===== config.mk =====
export PLATFORM = asap7
export DESIGN_NAME = div_seq
export DESIGN_NICKNAME = d
export VERILOG_FILES = /design/src/rtl/div_seq.sv
export SDC_FILE = /design/constraint.sdc
export NUM_CORES = 1
export LEC_CHECK = 0
export ABC_AREA = 1
export BUFFER_PORTS_ARGS = -buffer_cell BUFx3_ASAP7_75t_R
export CORE_ASPECT_RATIO = 1.2
export CORE_MARGIN = 2.5
export CORE_UTILIZATION = 30
export CORNER = BC
export CTS_CLUSTER_DIAMETER = 30
export DETAILED_ROUTE_END_ITERATION = 10
export HOLD_SLACK_MARGIN = 12.0
export SETUP_SLACK_MARGIN = 20.0
export SLEW_MARGIN = 20
export SYNTH_ARGS = -nofsm -noshare
export SYNTH_HDL_FRONTEND = slang
export SYNTH_SLANG_ARGS = --single-unit
export TNS_END_PERCENT = 100

===== constraint.sdc =====
# times in ps, capacitances in fF
create_clock -name clk -period 300 [get_ports clk]
set_clock_uncertainty 20 [all_clocks]
set_input_delay 30 -clock clk [delete_from_list [all_inputs] [get_ports clk]]
set_output_delay 30 -clock clk [all_outputs]
set_load 1 [all_outputs]

===== src/rtl/div_seq.sv =====
// Radix-2 restoring divider for DIV/DIVU, one quotient bit per clock.
// Holds busy_o while iterating and presents {remainder, quotient} until start_i drops.
module div_seq #(
    parameter int DATA_W = 32,
    parameter int CNT_W  = 6
) (
    input  logic                  clk,
    input  logic                  rst,
    input  logic                  signed_div_i,
    input  logic [DATA_W-1:0]     opdata1_i,
    input  logic [DATA_W-1:0]     opdata2_i,
    input  logic                  start_i,
    input  logic                  annul_i,
    output logic [2*DATA_W-1:0]   result_o,
    output logic                  ready_o,
    output logic                  busy_o
);

    typedef enum logic [1:0] {
        FREE   = 2'b00,
        BYZERO = 2'b01,
        ON     = 2'b10,
        END    = 2'b11
    } state_t;

    localparam logic [CNT_W-1:0] LAST_CNT = CNT_W'(DATA_W);

    state_t              state;
    logic [CNT_W-1:0]    cnt;
    logic [DATA_W-1:0]   divisor;
    logic [DATA_W-1:0]   dividend;   // shifts out dividend bits, shifts in quotient bits
    logic [DATA_W-1:0]   partial;
    logic                sign1;
    logic                sign2;
    logic                signed_op;

    logic [DATA_W:0]     shifted;
    logic [DATA_W:0]     diff;
    logic [DATA_W-1:0]   abs1;
    logic [DATA_W-1:0]   abs2;
    logic [DATA_W-1:0]   quot_fix;
    logic [DATA_W-1:0]   rem_fix;

    // partial < divisor always holds, so the top bit of diff is a clean borrow flag.
    assign shifted  = {partial, dividend[DATA_W-1]};
    assign diff     = shifted - {1'b0, divisor};

    assign abs1     = (signed_div_i && opdata1_i[DATA_W-1]) ? (~opdata1_i + 1'b1) : opdata1_i;
    assign abs2     = (signed_div_i && opdata2_i[DATA_W-1]) ? (~opdata2_i + 1'b1) : opdata2_i;

    assign quot_fix = (signed_op && (sign1 ^ sign2)) ? (~dividend + 1'b1) : dividend;
    assign rem_fix  = (signed_op && sign1) ? (~partial + 1'b1) : partial;

    always_ff @(posedge clk) begin
        if (!rst) begin
            state     <= FREE;
            cnt       <= '0;
            divisor   <= '0;
            dividend  <= '0;
            partial   <= '0;
            sign1     <= 1'b0;
            sign2     <= 1'b0;
            signed_op <= 1'b0;
            result_o  <= '0;
            ready_o   <= 1'b0;
            busy_o    <= 1'b0;
        end else begin
            case (state)
                FREE: begin
                    ready_o  <= 1'b0;
                    result_o <= '0;
                    if (start_i && !annul_i) begin
                        busy_o <= 1'b1;
                        if (opdata2_i == '0) begin
                            state <= BYZERO;
                        end else begin
                            state     <= ON;
                            cnt       <= '0;
                            partial   <= '0;
                            dividend  <= abs1;
                            divisor   <= abs2;
                            signed_op <= signed_div_i;
                            sign1     <= signed_div_i & opdata1_i[DATA_W-1];
                            sign2     <= signed_div_i & opdata2_i[DATA_W-1];
                        end
                    end else begin
                        busy_o <= 1'b0;
                    end
                end

                BYZERO: begin
                    busy_o <= 1'b0;
                    if (annul_i) begin
                        state <= FREE;
                    end else begin
                        state    <= END;
                        result_o <= '0;
                        ready_o  <= 1'b1;
                    end
                end

                ON: begin
                    if (annul_i) begin
                        state  <= FREE;
                        cnt    <= '0;
                        busy_o <= 1'b0;
                    end else if (cnt < LAST_CNT) begin
                        partial  <= diff[DATA_W] ? shifted[DATA_W-1:0] : diff[DATA_W-1:0];
                        dividend <= {dividend[DATA_W-2:0], ~diff[DATA_W]};
                        cnt      <= cnt + 1'b1;
                    end else begin
                        result_o <= {rem_fix, quot_fix};
                        ready_o  <= 1'b1;
                        busy_o   <= 1'b0;
                        state    <= END;
                    end
                end

                END: begin
                    busy_o <= 1'b0;
                    if (!start_i) begin
                        state    <= FREE;
                        ready_o  <= 1'b0;
                        result_o <= '0;
                        cnt      <= '0;
                    end
                end

                default: begin
                    state    <= FREE;
                    ready_o  <= 1'b0;
                    busy_o   <= 1'b0;
                    result_o <= '0;
                end
            endcase
        end
    end

endmodule


==> results.json <==
{
  "cts_inserted_buffers": 17,
  "yosysTopAreaCellShare": 0.2177,
  "setup_tns_ps": 0,
  "ios": 135,
  "core_area_um2": 765.9,
  "period_share": 0.9528,
  "grt_pass1_vias": 17980,
  "dp_cells": 2481,
  "path_max_fanout": 8,
  "max_stage_delay_ps": 45,
  "std_cell_rows": 112,
  "status": "finished clean",
  "min-delay-start": "opdata1_i[2]",
  "fin_area_um2": 290.0,
  "drt-wirelength-per-cell_um": 2.302,
  "cts_sinks": 173,
  "die_y_um": 35.44,
  "yosysTopAreaCell": "DFFHQNx1",
  "max-cap-violations": 0,
  "wl_um": 6523,
  "cts_max_path_buffers": 2,
  "clock_tree.root_cell": "BUFx8",
  "worst_setup_path_end_kind": "flip-flop",
  "reg2reg_depth": 14,
  "power_density_nw_per_um2": 24300,
  "seq_area_frac_synth": 0.2177,
  "synth.area.top_cells": "DFFHQNx1 (22%), AOI21x1 (14%), NAND2x1 (10%)",
  "clkLatencyLatePin_ps": 65,
  "vias": 18910,
  "wl_m3_um": 3574,
  "synthArstFlopShare": 0,
  "syn_inst": 2036,
  "drive_above_1_share": 0.3752,
  "setup_viol_count_final": 0,
  "die_area_um2": 1076,
  "h-tree-depth": 4,
  "synth_common_cells": "INVx1 (283), AOI21x1 (271), NAND2x1 (271), NOR2x1 (191)",
  "cp-start-kind": "flip-flop",
  "final.fill_count": 3696,
  "syn_area_um2": 231.7,
  "place.gp.congestion": 0.5864,
  "r2r_setup_slack_ps": 14,
  "reg2reg_to": "partial[4]$_SDFFE_PN0P_",
  "worst_slew_pin_slew_ps": 161.8,
  "fmax_mhz": 3498,
  "die_width_um": 30.37,
  "grt_max_degree": 64,
  "drtIter0Drc": 239,
  "syn-mean-instance-area_um2": 0.1138,
  "critical-path-top-delay-family": "compound AO/OA/AOI/OAI gates",
  "fin_crit_ps": 285.8,
  "synth_ff_type": "DFFHQNx1",
  "rsz0062_at_grt": "true",
  "drv_slew": 0,
  "irDropWorstVdd_mv": 9.112,
  "grt_usage": 0.07244,
  "crit_buf_inv": 2,
  "worst_ep_required_time_ps": 330,
  "crit_type": "reg -> reg",
  "placed_area_um2": 255.0,
  "path_clk_slew_ps": 11,
  "hold_class": "in -> reg",
  "p_leak_nw": 193.4,
  "cp_common_cell": "AOI21x1",
  "drc": 0,
  "hpwl_um": 5220,
  "hold_viol_final": 0,
  "holdPathStages": 7,
  "grt_pass1_wl_um": 9856,
  "wl_m4_um": 552,
  "r2r_start": "dividend[31]$_SDFFE_PN0P_",
  "crit_path_top_delay_cell": "DFFHQNx1",
  "yosysMostFrequentCell": "INVx1",
  "fin_nets": 2610,
  "firstDrtPassIters": 4,
  "path_cells": "NAND2x2, FAx1, INVx1, OAI21x1, AOI21x1, NAND2x1, AOI21x1, OAI21x1, NAND3x1, NAND2x2, BUFx6f, AOI21x1, NAND2x1, AOI21x1",
  "synth_seq_cells": 173,
  "syn-num-nets": 2106,
  "ys.warnings.count": 1,
  "start_util": 0.3025,
  "ant_nets": 0,
  "holdPathEnd": "dividend[2]$_SDFFE_PN0P_",
  "arrival_ps": 316,
  "antenna_cells": 0,
  "wl_m2_um": 2203,
  "fin_cells": 2834,
  "cts_tree": "done",
  "synth_cell_types": 39,
  "syn_to_final_growth_pct": 25.16,
  "max_slew_margin": 0.4945,
  "port_buffers": 134,
  "avgViaCountPerCell": 6.671,
  "finish.utilization": 0.3786,
  "overflow": 0
}
-- area by class of cell --
cell class                 instances  area, µm²  area share
tap                              281      8.194     0.02826
clock buffer                      22      6.648     0.02293
timing repair buffer             591      49.97      0.1723
inverter                         288      12.85     0.04430
sequential                       173      50.64      0.1746
multi-input combinational       1469      160.0      0.5517
clock inverter                    10      1.720    0.005933
-- through the flow --
stage / power [mW] / setup WS [ps] / hold WS [ps]
6_report: 7.047 / 14.16 / 13.84
5_1_grt: 7.263 / 5.963 / 11.45
4_1_cts: 6.825 / 19.60 / 12.08
3_5_place_dp: 5.425 / 5.609 / 26.39
3_3_place_gp: 5.403 / 6.386 / 26.22
2_1_floorplan: 4.842 / 1.975 / 14.28
-- cell usage in the layout, fill, tap and decap left out, drive strengths merged --
cell and n:
AND2 72, OA211 4, XNOR2 28, AND3 75
AND4 6, AO22 3, NOR2 205, OR4 12
OR3 3, BUF 613, OR5 1, AOI211 23
AOI21 271, AO21 109, CKINVDC 3, INV 295
OA21 52, NAND3 20, OAI21 173, NOR3 17
OAI22 6, AO32 9, OR2 12, NAND2 280
FA 1, DFFHQN 173, XOR2 87
-- how the worst max path moves through the flow --
stage	start	to	slack, ps	cells past startpoint
after floorplan	dividend[31]$_SDFFE_PN0P_	partial[31]$_SDFFE_PN0P_	2	15
after CTS	partial[26]$_SDFFE_PN0P_	partial[3]$_SDFFE_PN0P_	20	13
after detailed placement	divisor[0]$_SDFFE_PN0P_	partial[23]$_SDFFE_PN0P_	6	15
final	dividend[31]$_SDFFE_PN0P_	partial[4]$_SDFFE_PN0P_	14	14
after global placement	opdata2_i[0]	dividend[24]$_SDFFE_PN0P_	6	13
after global routing	divisor[0]$_SDFFE_PN0P_	partial[22]$_SDFFE_PN0P_	6	15
-- routing by layer --
layer	track usage	vias to the layer above
M7	0	-
M6	0	0
M5	0.01752	2
M4	0.02160	128
M3	0.1679	797
M2	0.1396	10400
M1	-	7584
-- sequential cells by signal, summed over array words and instances (netlist names), 2 cells and up --
register / cells
dividend: 32
divisor: 32
result_o: 64
state: 2
partial: 32
cnt: 6
-- logic make-up (layout without fill, tap and decap cells) --
logic type | count (synthesis) | count (layout) | synth area share
xor+xnor | 115 | 115 | 0.07960
compound gates | 650 | 650 | 0.3170
buf+inv | 394 | 911 | 0.09842
flops | 173 | 173 | 0.2177
simple gates | 703 | 703 | 0.2864
fa+ha+maj | 1 | 1 | 0.0008810
-- tightest hold or removal path: stages --
cell and delay, ps:
BUFx2 10, BUFx3 12, BUFx2 12, INVx1 7
NAND2x1 9, AO32x1 16, AOI211x1 12
-- timing repair --
item,4_1_cts,5_1_grt
hold buffers,251,0
setup endpoints to repair,47,45
endpoints found under the hold margin,109,0
setup buffers,34,34
cloned,2,0
pin swaps,26,38
resized for setup,26,31
-- power breakdown --
group	total [mW]	internal (mW)	switching [mW]
Combinational	4.68	1.94	2.74
Clock	1.11	0.667	0.443
Sequential	1.26	1.11	0.152
(Power assumes the default switching activity.)
